===== config.mk =====
export PLATFORM = ihp-sg13g2
export DESIGN_NAME = dll_lock_ctrl
export DESIGN_NICKNAME = d
export VERILOG_FILES = /design/src/rtl/dll_ctrl_pkg.sv /design/src/rtl/track_filter.sv /design/src/rtl/dll_lock_ctrl.sv
export SDC_FILE = /design/constraint.sdc
export NUM_CORES = 1
export LEC_CHECK = 0
export BUFFER_PORTS_ARGS = -buffer_cell sg13g2_buf_1
export CAP_MARGIN = 20
export CORE_ASPECT_RATIO = 2
export CORE_MARGIN = 22
export CORE_UTILIZATION = 30
export DETAILED_ROUTE_END_ITERATION = 8
export SYNTH_ARGS = -nofsm -noshare
export SYNTH_HDL_FRONTEND = slang
export SYNTH_HIERARCHICAL = 1
export SYNTH_SLANG_ARGS = --single-unit

===== constraint.sdc =====
create_clock -name CLK_exit -period 1.9 [get_ports CLK_exit]
set_input_delay 0.095 -clock CLK_exit [delete_from_list [all_inputs] [get_ports CLK_exit]]
set_output_delay 0.095 -clock CLK_exit [all_outputs]
set_load 0.02 [all_outputs]

===== src/rtl/dll_ctrl_pkg.sv =====
// dll_ctrl_pkg: shared states, code width and code limits for the DLL lock controller
package dll_ctrl_pkg;
  localparam int QW = 10;
  localparam logic [QW-1:0] Q_MID = 10'd512;
  localparam logic [QW-1:0] Q_MAX = 10'd1023;
  typedef enum logic [2:0] {IDLE, PDRST, SETTLE, EVAL, TRACK} state_e;
  typedef enum logic {ACQ, TRK} mode_e;
endpackage


===== src/rtl/track_filter.sv =====
// track_filter: counts consecutive same-sign COMP results and requests a one-code step
module track_filter #(
  parameter int TRK_N = 4
) (
  input  logic clk,
  input  logic rst_n,
  input  logic clr,
  input  logic en,
  input  logic comp,
  output logic step_up,
  output logic step_dn
);
  localparam logic [3:0] N = 4'(TRK_N);
  logic [3:0] streak_q, streak_d, run;
  logic sign_q, sign_d;
  // extend the run on an unchanged sign, restart it at 1 on a sign change
  always_comb begin
    run = (streak_q == 4'd0 || comp == sign_q) ? streak_q + 4'd1 : 4'd1;
    step_up = en && run == N && comp;
    step_dn = en && run == N && !comp;
    streak_d = clr ? 4'd0 : !en ? streak_q : (run == N) ? 4'd0 : run;
    sign_d = en ? comp : sign_q;
  end
  // streak and last sign registers
  always_ff @(posedge clk or negedge rst_n) begin
    if (!rst_n) begin
      streak_q <= 4'd0;
      sign_q <= 1'b0;
    end else begin
      streak_q <= streak_d;
      sign_q <= sign_d;
    end
  end
endmodule


===== src/rtl/dll_lock_ctrl.sv =====
// dll_lock_ctrl: binary-search acquisition of the delay code, then filtered tracking
module dll_lock_ctrl
  import dll_ctrl_pkg::*;
#(
  parameter int SETTLE_CYC = 4,
  parameter int TRK_N      = 4
) (
  input  logic          CLK_exit,
  input  logic          rst_n,
  input  logic          start,
  input  logic          stop,
  input  logic          COMP,
  output logic          Reset_PD,
  output logic [QW-1:0] Q,
  output logic          busy,
  output logic          locked,
  output logic          sat_err
);
  localparam logic [3:0] SET_LAST = 4'(SETTLE_CYC - 1);
  state_e state_q, state_d;
  mode_e mode_q, mode_d;
  logic [QW-1:0] q_q, q_d;
  logic [3:0] bit_idx_q, bit_idx_d, cnt_q, cnt_d;
  logic sat_q, sat_d, flt_clr, flt_en, step_up, step_dn;

  assign flt_en = state_q == EVAL && mode_q == TRK && !stop;

  track_filter #(.TRK_N(TRK_N)) u_filter (
    .clk(CLK_exit),
    .rst_n(rst_n),
    .clr(flt_clr),
    .en(flt_en),
    .comp(COMP),
    .step_up(step_up),
    .step_dn(step_dn)
  );

  // trial sequencing: stop wins, otherwise PDRST -> SETTLE -> EVAL and the mode decides what EVAL does
  always_comb begin
    state_d = state_q;
    mode_d = mode_q;
    q_d = q_q;
    bit_idx_d = bit_idx_q;
    cnt_d = cnt_q;
    sat_d = sat_q;
    flt_clr = 1'b0;
    if (stop && state_q != IDLE) state_d = IDLE;
    else begin
      case (state_q)
        IDLE: if (start && !stop) begin
          state_d = PDRST;
          mode_d = ACQ;
          q_d = Q_MID;
          bit_idx_d = 4'd9;
          sat_d = 1'b0;
          flt_clr = 1'b1;
        end
        PDRST: begin
          state_d = SETTLE;
          cnt_d = 4'd0;
        end
        SETTLE: begin
          cnt_d = cnt_q + 4'd1;
          state_d = (cnt_q == SET_LAST) ? EVAL : SETTLE;
        end
        EVAL: if (mode_q == ACQ) begin
          q_d[bit_idx_q] = COMP;
          if (bit_idx_q != 4'd0) begin
            q_d[bit_idx_q - 4'd1] = 1'b1;
            bit_idx_d = bit_idx_q - 4'd1;
            state_d = PDRST;
          end else begin
            mode_d = TRK;
            flt_clr = 1'b1;
            state_d = TRACK;
          end
        end else begin
          state_d = TRACK;
          if (step_up) begin
            if (q_q == Q_MAX) sat_d = 1'b1;
            else q_d = q_q + 10'd1;
          end
          if (step_dn) begin
            if (q_q == '0) sat_d = 1'b1;
            else q_d = q_q - 10'd1;
          end
        end
        TRACK: state_d = PDRST;
        default: state_d = IDLE;
      endcase
    end
  end

  // controller state registers
  always_ff @(posedge CLK_exit or negedge rst_n) begin
    if (!rst_n) begin
      state_q <= IDLE;
      mode_q <= ACQ;
      q_q <= Q_MID;
      bit_idx_q <= 4'd9;
      cnt_q <= 4'd0;
      sat_q <= 1'b0;
    end else begin
      state_q <= state_d;
      mode_q <= mode_d;
      q_q <= q_d;
      bit_idx_q <= bit_idx_d;
      cnt_q <= cnt_d;
      sat_q <= sat_d;
    end
  end

  assign Reset_PD = state_q == PDRST;
  assign busy = state_q != IDLE;
  assign locked = busy && mode_q == TRK;
  assign sat_err = sat_q;
  assign Q = q_q;
endmodule


# [Word-level counts from Yosys, hierarchy flattened]
# Cells that the tools add are included.
[totals] register_bits=28 input_bits=5 out_inout_bits=14 elab_cells=99
[classes] add_sub_neg=5 magnitude_cmp=4 n_eq_ne=13 muxes=42 bitwise=2 reduce_logical=25
[op_table] op="$mux 10" n=7
[op_table] op="$mux 4" n=7
[op_table] op="$pmux 10 s2" n=1
[op_table] op="$pmux 4 s2" n=2
[op_table] op="$pmux 3 s5" n=1
[op_table] op="$mux 1" n=14
[op_table] op="$mux 3" n=4
[op_table] op="$add 10x1->10 const B" n=1
[op_table] op="$bwmux 10" n=1
[op_table] op="$eq 10x10->1 const B" n=1
[op_table] op="$logic_and 1x1->1" n=10
[op_table] op="$logic_not 10->1" n=1
[op_table] op="$lt 4x5->1 const B" n=2
[op_table] op="$or 10x10->10" n=1
[op_table] op="$sub 10x1->10 const B" n=1
[op_table] op="$add 4x1->4 const B" n=2
[op_table] op="$demux 1 s4" n=2
[op_table] op="$ge 4x1->1 const B" n=2
[op_table] op="$eq 3x2->1 const B" n=2
[op_table] op="$ne 2x2->1 const B" n=3
[op_table] op="$pmux 1 s2" n=3
[op_table] op="$reduce_bool 2->1" n=3
[op_table] op="$reduce_and 5->1" n=1
[op_table] op="$eq 4x2->1 const B" n=1
[op_table] op="other kinds (17)" n=18

# [Depth between registers and ports, before layout]
# Gate-level depths: netlist of the first run.
[depth] word_depth=11 mapped_depth=14 depth_no_buf=12

# [Cells and area by module]
# The synthesis of the first run kept the hierarchy.
[by_module_without_submodules] mod="dll_lock_ctrl" instances=1 cells_each=274 area_per_inst_um2=3537.6 seq_area_each_um2=1126.7
[by_module_without_submodules] mod="track_filter" instances=1 cells_each=30 area_per_inst_um2=498.9 seq_area_each_um2=244.9

# [Worst setup path before layout of the first run]
# Ideal clock, no wire load.
[synth_timing] path_type="register to register" startpoint="register state_q[2]" endpoint="register q_q[6] (netlist: Q[6])" setup_ps=133 arrival_ps=1759 required_time_ps=1767 path_slack_ps=7 path_stages_with_launch=13 n_path_buf=1 period_less_slack_ps=1893 path_cell_list="dfrbpq_1 > nand3b_1 > buf_2 > nor2_1 > nand2_1 > inv_2 > nor2b_1 > and4_1 > nand4_1 > nor2_2 > nand4_1 > nand3_1 > nand4_1"
[synth_between] elab_chain_len=10 elab_cells_between_ends=18 classes_between="2 x eq/ne; 5 x mux; 1 x bitwise; 10 x reduce/logical"
[synth_rtl] element="from (decl)" line_no="dll_lock_ctrl.sv:20" text="state_e state_q, state_d;"
[synth_rtl] element="from (signal assigned)" line_no="dll_lock_ctrl.sv:104" text="state_q <= state_d;"
[synth_rtl] element="$eq 3x2->1 (*)" line_no="dll_lock_ctrl.sv:26" text="assign flt_en = state_q == EVAL && mode_q == TRK && !stop;"
[synth_rtl] element="$logic_and 1x1->1 (*) (2 in a row)" line_no="dll_lock_ctrl.sv:26"
[synth_rtl] element="via flt_en" line_no="dll_lock_ctrl.sv:24" text="logic sat_q, sat_d, flt_clr, flt_en, step_up, step_dn;"
[synth_rtl] element="$logic_and 1x1->1 (*) (2 in a row)" line_no="track_filter.sv:19" text="step_up = en && run == N && comp;"
[synth_rtl] element="via step_up" line_no="dll_lock_ctrl.sv:24"
[synth_rtl] element="$mux 10 (*)" line_no="dll_lock_ctrl.sv:79" text="if (step_up) begin"
[synth_rtl] element="$mux 10" line_no="dll_lock_ctrl.sv:84" text="if (q_q == '0) sat_d = 1'b1;"
[synth_rtl] element="$mux 10 (*)" line_no="dll_lock_ctrl.sv:83" text="if (step_dn) begin"
[synth_rtl] element="$mux 10 (*)" line_no="dll_lock_ctrl.sv:66" text="EVAL: if (mode_q == ACQ) begin"
[synth_rtl] element="$pmux 10 s2 (*)" line_no="dll_lock_ctrl.sv:49" text="case (state_q)"
[synth_rtl] element="to (signal assigned)" line_no="dll_lock_ctrl.sv:106" text="q_q <= q_d;"
[synth_rtl] element="to (decl)" line_no="dll_lock_ctrl.sv:22" text="logic [QW-1:0] q_q, q_d;"
# Mark *: on every way through the listed nets, which the timed path passes. The rest lies on a longest branch.
# A chain may end at the register's enable or synchronous reset.

# [Worst setup path after layout of the first run]
[layout_timing] startpoint="register state_q[2]" endpoint="register q_q[8] (netlist: Q[8])"
# The elaborated chain is that of the path after synthesis.

==> flow_summary.ini, run 1 <==
[cells_and_area]
final_common_cell = buf_1
layout.nets = 351
area_growth_pct = 7.69
layout_common_cells = buf_1 (49), nor2_1 (32), dfrbpq_1 (28), o21ai_1 (28), a21oi_1 (24)
nFillCells = 933
utilization_pct = 32.8
n_antenna_cell = 0
drive_gt1_share_pct = 5.23
fin_cells = 344

[global_routing]
grt_pass1_vias = 2181
antenna_found_initial = 0
grt_pass1_wl_mm = 14.5
grt_usage_pct = 5.05
grt_max_degree = 9
grt_overflow = 0

[timing]
finalSetupViolations = 0
slew_headroom_pct = 87.9
timing.setup.tns_ns = 0
slew_violations = 0
hold_ws_ns = 0.163
setup_ws_ns = 0.180
drv_fanout = 0
fin_skew_ns = 0.00332
finalHoldViolations = 0
finalCriticalPeriod_ns = 1.72
rsz0062_at_grt = no
period_share_pct = 90.5
fmax_mhz = 581
worst-slew-pin-transition_ns = 0.303

[clocking]
cts_buffers = 5
htreeDepth = 2
clock_path_buffers = 2
cts_tree = done
clock_latency_ns = 0.15
postCtsSetupRepairBufs = 0
cts_hold_buffers = 0
cts_root_buf = buf_8
cts.sinks = 28
post_cts_resized = 0
clk_pin_slew_ns = 0.03

[synthesis]
ys.warnings.count = 4
synth_nets = 309
synth_area_mm2 = 0.00404
yosys.area.top_type_share_pct = 34.0
synthFlopType = dfrbpq_1
syn_inst = 304
avgSynthCellArea_um2 = 13.3
synth_area_leaders = dfrbpq_1 (34%), o21ai_1 (6.3%), nor2_1 (5.8%)
synth-seq-cells = 28
ys_types = 37
ys_seq_area_share_pct = 34.0
synth_top_area_cell = dfrbpq_1

[critical_path]
critPathSlowestCell = and4_1
cp.required_ns = 1.92
worstSetupPathType = reg -> reg
cp_max_fo = 6
crit_chain = nand3b_1, nor2_1, nand2_1, inv_2, nor2b_1, and4_1, nand4_1, buf_4, nor3_2, nand4_1, nand3_1, nand4_1
end_kind = register
worst-r2r-cell-count = 12
critPathArrivalTime_ns = 1.74
cp-start-kind = register
slowest_delay_ns = 0.25
r2r_end = Q[8]$_DFFE_PN0P_
cp_common_cell = nand4_1
r2r-start = state_q[2]$_DFFE_PN0P_
ff2ff_setup_slack_ns = 0.18

[placed_design]
dp_hpwl_mm = 7.50
dp_cells = 337
globalplace.congestion = 0.492
port_buffers = 18
dpl_worst_slack_ns = 0.0395

[pwr]
leakage_nw = 562
power_density_mw_per_mm2 = 454
ir_worst_vdd_mv = 3.92

[floorplanning]
num_rows = 43
core_mm2 = 0.0133
io_pins = 19
start_util_pct = 30.4
die_area_mm2 = 0.0262
fp.dieH_um = 208
die_w_um = 126
well_tap_count = 0

[route]
drc = 0
drt_iter0_markers = 130
ant_nets = 0
drt-total-wl_mm = 9.17
first_pass_iters = 4
vias_per_cell = 6.88
wl_per_cell_um = 26.6
dr_total_vias = 2368

[run]
maxCapViolations = 0

[hold_path]
hold_start = start
holdPathStages = 3
whs_endpoint = state_q[0]$_DFFE_PN0P_
hp-class = in -> reg

[outcome]
outcome = finished clean
## how the worst max path moves through the flow
| stage | startpoint | to | slack [ns] |
|---|---|---|---|
| 2_1_floorplan | state_q[2]$_DFFE_PN0P_ | Q[6]$_DFFE_PN0P_ | 0.007 |
| 5_1_grt | state_q[2]$_DFFE_PN0P_ | Q[8]$_DFFE_PN0P_ | 0.02 |
| 6_report | state_q[2]$_DFFE_PN0P_ | Q[8]$_DFFE_PN0P_ | 0.18 |
| 4_1_cts | state_q[2]$_DFFE_PN0P_ | Q[8]$_DFFE_PN0P_ | 0.04 |
| 3_5_place_dp | state_q[2]$_DFFE_PN0P_ | Q[8]$_DFFE_PN0P_ | 0.04 |
| 3_3_place_gp | state_q[2]$_DFFE_PN0P_ | Q[8]$_DFFE_PN0P_ | 0.11 |
## worst max-delay path, delay by kind of cell, from the launching register on
kind                   cells  cell delay [ns]
AND/OR/NAND/NOR           10             1.28
flip-flops                 1             0.17
buffers and inverters      2             0.16
## cells by family after synthesis
logic type / share of synthesized area, %
xor gates and xnor gates: 1.80
AOI/OAI and AO/OA: 18.5
buffers and inverters: 7.24
DFF: 34.0
and+or+nand+nor: 35.3
muxes: 3.19
## synth_stat cells, drive strengths merged (5+ instances only)
master	instances
mux2	7
nor2b	9
nor3	14
inv	19
a21o	7
and2	8
nand3	17
nand4	9
nand2b	13
nor4	5
buf	16
a21oi	24
nand2	24
nand3b	8
dfrbpq	28
o21ai	28
a22oi	13
nor2	36
## power by group
| group | internal, mW | switching (mW) |
|---|---|---|
| logic | 0.238 | 0.382 |
| clock network | 0.195 | 0.146 |
| registers | 0.941 | 0.0730 |
| total | 1.37 | 0.601 |
## registers in the layout, indices dropped and copies added (netlist names)
register / flops
cnt_q: 4
Q: 10
sat_err: 1
bit_idx_q: 4
mode_q: 1
u_filter/sign_q: 1
state_q: 3
u_filter/streak_q: 4
## layer usage
metal / track usage [%] / wire [um] / vias up
Metal1: - / - / 1180
Metal2: 15.6 / 5250 / 1076
Metal3: 5.58 / 3070 / 112
Metal4: 0.474 / 852 / 0
Metal5: 0 / 0 / -
## layout make-up
type | count | area [um^2] | share of cell area (%)
Multi-Input combinational cell | 241 | 2370 | 54.6
Clock buffer | 5 | 118 | 2.71
Sequential cell | 28 | 1370 | 31.6
Timing Repair Buffer | 51 | 379 | 8.72
Inverter | 19 | 105 | 2.42
## per-stage QoR
step                cell area, um^2  total power [mW]
global route                   4350              2.09
finish                         4350              1.97
detailed placement             4210              1.64
CTS                            4330              1.98
floorplan                      4040              1.48
global placement               4210              1.63
Power figures use the tool's default switching activity.
==> inputs of run 2 (changes only) <==
--- a/config.mk
+++ b/config.mk
@@ -11,6 +11,7 @@
 export CORE_MARGIN = 22
 export CORE_UTILIZATION = 30
 export DETAILED_ROUTE_END_ITERATION = 8
+export PLACE_DENSITY_LB_ADDON = 0.25
 export SYNTH_ARGS = -nofsm -noshare
 export SYNTH_HDL_FRONTEND = slang
 export SYNTH_HIERARCHICAL = 1
==> run 2 against run 1 <==
Sequential share of layout area barely moved. Via count rose by 0.17%. Critical path depth did not move. Non-clock buffer count did not move. Critical endpoint is now Q[3]$_DFFE_PN0P_. Largest power group unchanged.
==> flow_summary.ini, run 2 (synthesized netlist as in run 1, its figures left out) <==
[outcome]
outcome = finished clean

[run]
maxCapViolations = 0

[timing]
timing.setup.tns_ns = 0
finalCriticalPeriod_ns = 1.74
slew_headroom_pct = 87.0
period_share_pct = 91.4
setup_ws_ns = 0.163
drv_fanout = 0
fmax_mhz = 576
rsz0062_at_grt = no
worst-slew-pin-transition_ns = 0.326
finalHoldViolations = 0
slew_violations = 0
finalSetupViolations = 0
fin_skew_ns = 0.00263

[critical_path]
critPathArrivalTime_ns = 1.75
critPathSlowestCell = and4_1
crit_chain = nand3b_1, nor2_1, nand2_1, inv_4, nor2b_2, and4_1, buf_1, and4_1, o21ai_1, mux2_1, a22oi_1, a22oi_1
startpoint = state_q[1]$_DFFE_PN0P_
cp_max_fo = 8
worstSetupPathType = reg -> reg
cp.required_ns = 1.91
worst-r2r-cell-count = 12
ff2ff_setup_slack_ns = 0.16
r2r_end = Q[3]$_DFFE_PN0P_
end_kind = register
slowest_delay_ns = 0.21
cp-start-kind = register
r2r-start = state_q[1]$_DFFE_PN0P_

[global_routing]
grt_use_metal3_pct = 5.65
grt_usage_pct = 5.27
grt_pass1_vias = 2216
grt_use_metal2_pct = 16.7
grt_overflow = 0
grt_max_degree = 9
antenna_found_initial = 0
grt_util_metal4_pct = 0.292
grt_pass1_wl_mm = 15.1
busiest_layer = Metal2

[route]
wl_metal3_mm = 3.07
first_pass_iters = 4
vias_per_cell = 6.90
wl_metal4_um = 866
drt-total-wl_mm = 9.73
drt_iter0_markers = 168
drc = 0
dr_total_vias = 2372
wl_per_cell_um = 28.3
wl_metal2_mm = 5.79
ant_nets = 0

[pwr]
p_int_mw = 1.37
seq_power_share_pct = 51.7
combPwrFrac_pct = 31.2
leakage_nw = 560
power_density_mw_per_mm2 = 454
switching_share_pct = 30.7
ir_worst_vdd_mv = 4.10
p_clk_share_pct = 17.1
switchingPower_mw = 0.607

[cells_and_area]
largest_reg_flops = 10
final_common_cell = buf_1
fin_cells = 344
multi_input_area_mm2 = 0.00238
area_growth_pct = 7.82
nFillCells = 941
drive_gt1_share_pct = 5.23
n_antenna_cell = 0
area.sequential_mm2 = 0.00137
layout.nets = 351
layout_common_cells = buf_1 (50), nor2_1 (32), dfrbpq_1 (28), o21ai_1 (28), a21oi_1 (24)

[hold_path]
hp-class = in -> reg
hold_start = start
holdPathStages = 3
whs_endpoint = state_q[0]$_DFFE_PN0P_

[clocking]
htreeDepth = 2
clock_path_buffers = 2
cts_buffers = 5
cts_tree = done
clk_pin_slew_ns = 0.03
clock_latency_ns = 0.15
cts_hold_buffers = 0
cts_root_buf = buf_8
cts.sinks = 28

[placed_design]
dpl_worst_slack_ns = 0.0249
port_buffers = 18
dp_hpwl_mm = 7.99
globalplace.congestion = 0.486
dp_cells = 338

[floorplanning]
start_util_pct = 30.4
io_pins = 19
num_rows = 43
die_area_mm2 = 0.0262
fp.dieH_um = 208
well_tap_count = 0
core_mm2 = 0.0133
die_w_um = 126
==> run 2: timing repair <==
item	in CTS	in global routing
resized for setup	0	2
endpoints found under the setup margin	0	9
setup buffers	0	1
==> run 2: power groups by stage <==
stage / Sequential (mW) / Clock [mW] / Combinational, mW
after floorplan: 1.01 / 0 / 0.471
after global placement: 1.03 / 0 / 0.614
after detailed placement: 1.03 / 0 / 0.616
after CTS: 1.02 / 0.351 / 0.617
after global routing: 1.04 / 0.369 / 0.689
final: 1.02 / 0.339 / 0.617
==> run 2: layer usage <==
metal / vias to the layer above / part of all wire, %
Metal1: 1180 / -
Metal2: 1080 / 60
Metal3: 112 / 32
Metal4: 0 / 8.9
Metal5: - / 0
==> run 2: metrics by stage <==
step,power (mW),hold slack (ns),util [%],instance area (um^2)
2_1_floorplan,1.48,0.154,-,4040
3_3_place_gp,1.64,0.307,31.8,4210
3_5_place_dp,1.65,0.319,31.8,4210
4_1_cts,1.99,0.159,32.7,4330
5_1_grt,2.09,0.201,32.8,4350
6_report,1.98,0.184,32.8,4350
==> run 2: worst max path at each step <==
stage / endpoint / slack, ns
after global routing: Q[3]$_DFFE_PN0P_ / 0.003
final: Q[3]$_DFFE_PN0P_ / 0.16
after global placement: Q[8]$_DFFE_PN0P_ / 0.12
after detailed placement: Q[8]$_DFFE_PN0P_ / 0.02
after CTS: Q[8]$_DFFE_PN0P_ / 0.02
after floorplan: Q[6]$_DFFE_PN0P_ / 0.007
==> run 2: critical path, delay by kind of cell (launching register included) <==
| kind | cells | cell delay [ns] |
|---|---|---|
| compound gates | 3 | 0.28 |
| buf+inv | 2 | 0.20 |
| flops | 1 | 0.18 |
| mux | 1 | 0.12 |
| simple gates | 6 | 0.83 |
==> run 2: final cells by class <==
cell class / instances / area share [%]
clock buffer: 5 / 2.71
inverter: 19 / 2.50
multi-input combinational: 241 / 54.6
sequential: 28 / 31.5
timing repair buffer: 51 / 8.67
==> inputs of run 3 (changes only) <==
--- a/config.mk
+++ b/config.mk
@@ -8,10 +8,10 @@
 export BUFFER_PORTS_ARGS = -buffer_cell sg13g2_buf_1
 export CAP_MARGIN = 20
 export CORE_ASPECT_RATIO = 2
-export CORE_MARGIN = 22
+export CORE_MARGIN = 24
 export CORE_UTILIZATION = 30
 export DETAILED_ROUTE_END_ITERATION = 8
-export PLACE_DENSITY_LB_ADDON = 0.25
+export PLACE_DENSITY = 0.53
 export SYNTH_ARGS = -nofsm -noshare
 export SYNTH_HDL_FRONTEND = slang
 export SYNTH_HIERARCHICAL = 1
==> constraint.sdc (replaced) <==
create_clock -name CLK_exit -period 1.45 [get_ports CLK_exit]
set_input_delay 0.0725 -clock CLK_exit [delete_from_list [all_inputs] [get_ports CLK_exit]]
set_output_delay 0.0725 -clock CLK_exit [all_outputs]
set_load 0.02 [all_outputs]
==> run 3 against run 2 <==
The flow now finishes with violations (setup timing). Die area up 5.2%. Clock-buffer cell count up 3. Critical path depth unchanged. Via count up 6.0%. Combinational power up 35%. Non-clock buffer count up 39. Critical path type unchanged.
==> flow_summary.ini, run 3 (synthesized netlist as in run 1, its figures left out) <==
[floorplanning]
die_w_um = 130
well_tap_count = 0
start_util_pct = 31.2
core_mm2 = 0.0130
num_rows = 42
io_pins = 19
die_area_mm2 = 0.0276
fp.dieH_um = 212

[critical_path]
critPathArrivalTime_ns = 1.55
worstSetupPathType = reg -> reg
cp_max_fo = 5
cp.required_ns = 1.47
ff2ff_setup_slack_ns = -0.08
cp-start-kind = register
end_kind = register
worst-r2r-cell-count = 12

[clocking]
cts_tree = done
htreeDepth = 2
clk_pin_slew_ns = 0.03
cts.sinks = 28
clock_latency_ns = 0.15
cts_buffers = 5
cts_hold_buffers = 0
cts_root_buf = buf_8
clock_path_buffers = 2

[run]
maxCapViolations = 0

[timing]
worst-slew-pin-transition_ns = 0.287
period_share_pct = 106
finalSetupViolations = 11
setup_ws_ns = -0.0821
fin_skew_ns = 0.00368
drv_fanout = 0
slew_headroom_pct = 88.6
finalCriticalPeriod_ns = 1.53
hold_ws_ns = 0.147
finalHoldViolations = 0
fmax_mhz = 653
rsz0062_at_grt = yes
slew_violations = 0

[route]
drt-total-wl_mm = 9.99
drc = 0
dr_total_vias = 2515
drt_iter0_markers = 141
vias_per_cell = 6.52
first_pass_iters = 4
wl_per_cell_um = 25.9
ant_nets = 0

[cells_and_area]
area_growth_pct = 17.2
nFillCells = 895
multi_input_area_mm2 = 0.00241
area.sequential_mm2 = 0.00137
n_antenna_cell = 0
largest_reg_flops = 10
drive_gt1_share_pct = 9.07
layout.nets = 390
utilization_pct = 36.5
layout_common_cells = buf_1 (84), nor2_1 (30), o21ai_1 (28), dfrbpq_1 (27), a21oi_1 (23)
final_common_cell = buf_1

[pwr]
power_mw = 2.66
power_density_mw_per_mm2 = 563
ir_worst_vdd_mv = 6.70
leakage_nw = 524

[global_routing]
antenna_found_initial = 0
grt_usage_pct = 5.10
grt_max_degree = 9
grt_pass1_vias = 2378
grt_overflow = 0
grt_pass1_wl_mm = 15.8

[hold_path]
hp-class = in -> reg
holdPathStages = 3

[outcome]
outcome = complete, but fails checks
violations = setup timing

[placed_design]
globalplace.congestion = 0.482
port_buffers = 18
dp_hpwl_mm = 7.93
-- run 3: changes by cell type in the layout (fill, tap and decap cells not counted), moves of 2 or more --
cell / change
nor2_2: +2
nor3_2: +2
nor3_1: -2
buf_2: +7
nor2_1: -2
buf_1: +34
-- run 3: per-stage QoR --
stage               std cells  TNS, ns  setup slack, ns  area, um^2
global route              386    -1.79           -0.200        4730
floorplan                 304    -1.98           -0.259        4060
global placement          357   -0.376          -0.0758        4400
detailed placement        357   -0.716           -0.131        4400
CTS                       386   -0.447          -0.0879        4720
finish                    386   -0.461          -0.0821        4730
-- run 3: critical path, stage by stage (launching register included) --
cell and delay (ns):
dfrbpq_2 0.18, nand3b_1 0.13, nor2_2 0.08, nand2_2 0.07, inv_4 0.03, nor2b_2 0.09, and4_1 0.15, nand4_1 0.10
buf_4 0.11, nor3_2 0.15, nand4_1 0.13, nand3_1 0.07, nand4_1 0.09
-- run 3: cell type report --
class	instances	share of cell area [%]
Clock buffer	8	2.95
Inverter	19	2.42
Multi-Input combinational cell	241	51.0
Sequential cell	28	29.0
Timing Repair Buffer	90	14.6
-- run 3: final timing paths --
kind / start / endpoint
max in group asynchronous: rst_n / bit_idx_q[0]$_DFFE_PN1P_
worst min register to register: sat_err$_DFFE_PN0P_ / sat_err$_DFFE_PN0P_
worst min-delay path: start / state_q[0]$_DFFE_PN0P_
min in group asynchronous: rst_n / cnt_q[3]$_DFFE_PN0P_
worst max register to register: state_q[2]$_DFFE_PN0P_ / Q[8]$_DFFE_PN0P_
worst max-delay path: state_q[2]$_DFFE_PN0P_ / Q[8]$_DFFE_PN0P_
-- run 3: what timing repair did --
item                                    in CTS  in global routing
gates resized for setup                      6                  3
pin swaps                                   11                  2
setup buffers                               22                  2
endpoints found under the setup margin      11                 16
-- run 3: metal layers --
| metal | up-vias | track usage [%] | wire [um] | part of all wire, % |
|---|---|---|---|---|
| Metal5 | - | 0 | 0 | 0 |
| Metal4 | 0 | 0.481 | 821 | 8.2 |
| Metal3 | 112 | 5.41 | 3230 | 32 |
| Metal2 | 1139 | 15.9 | 5940 | 59 |
| Metal1 | 1264 | - | - | - |
-- run 3: power breakdown --
part           internal [mW]  switching, mW
Combinational          0.324          0.512
Sequential              1.23         0.0984
Clock                  0.279          0.216
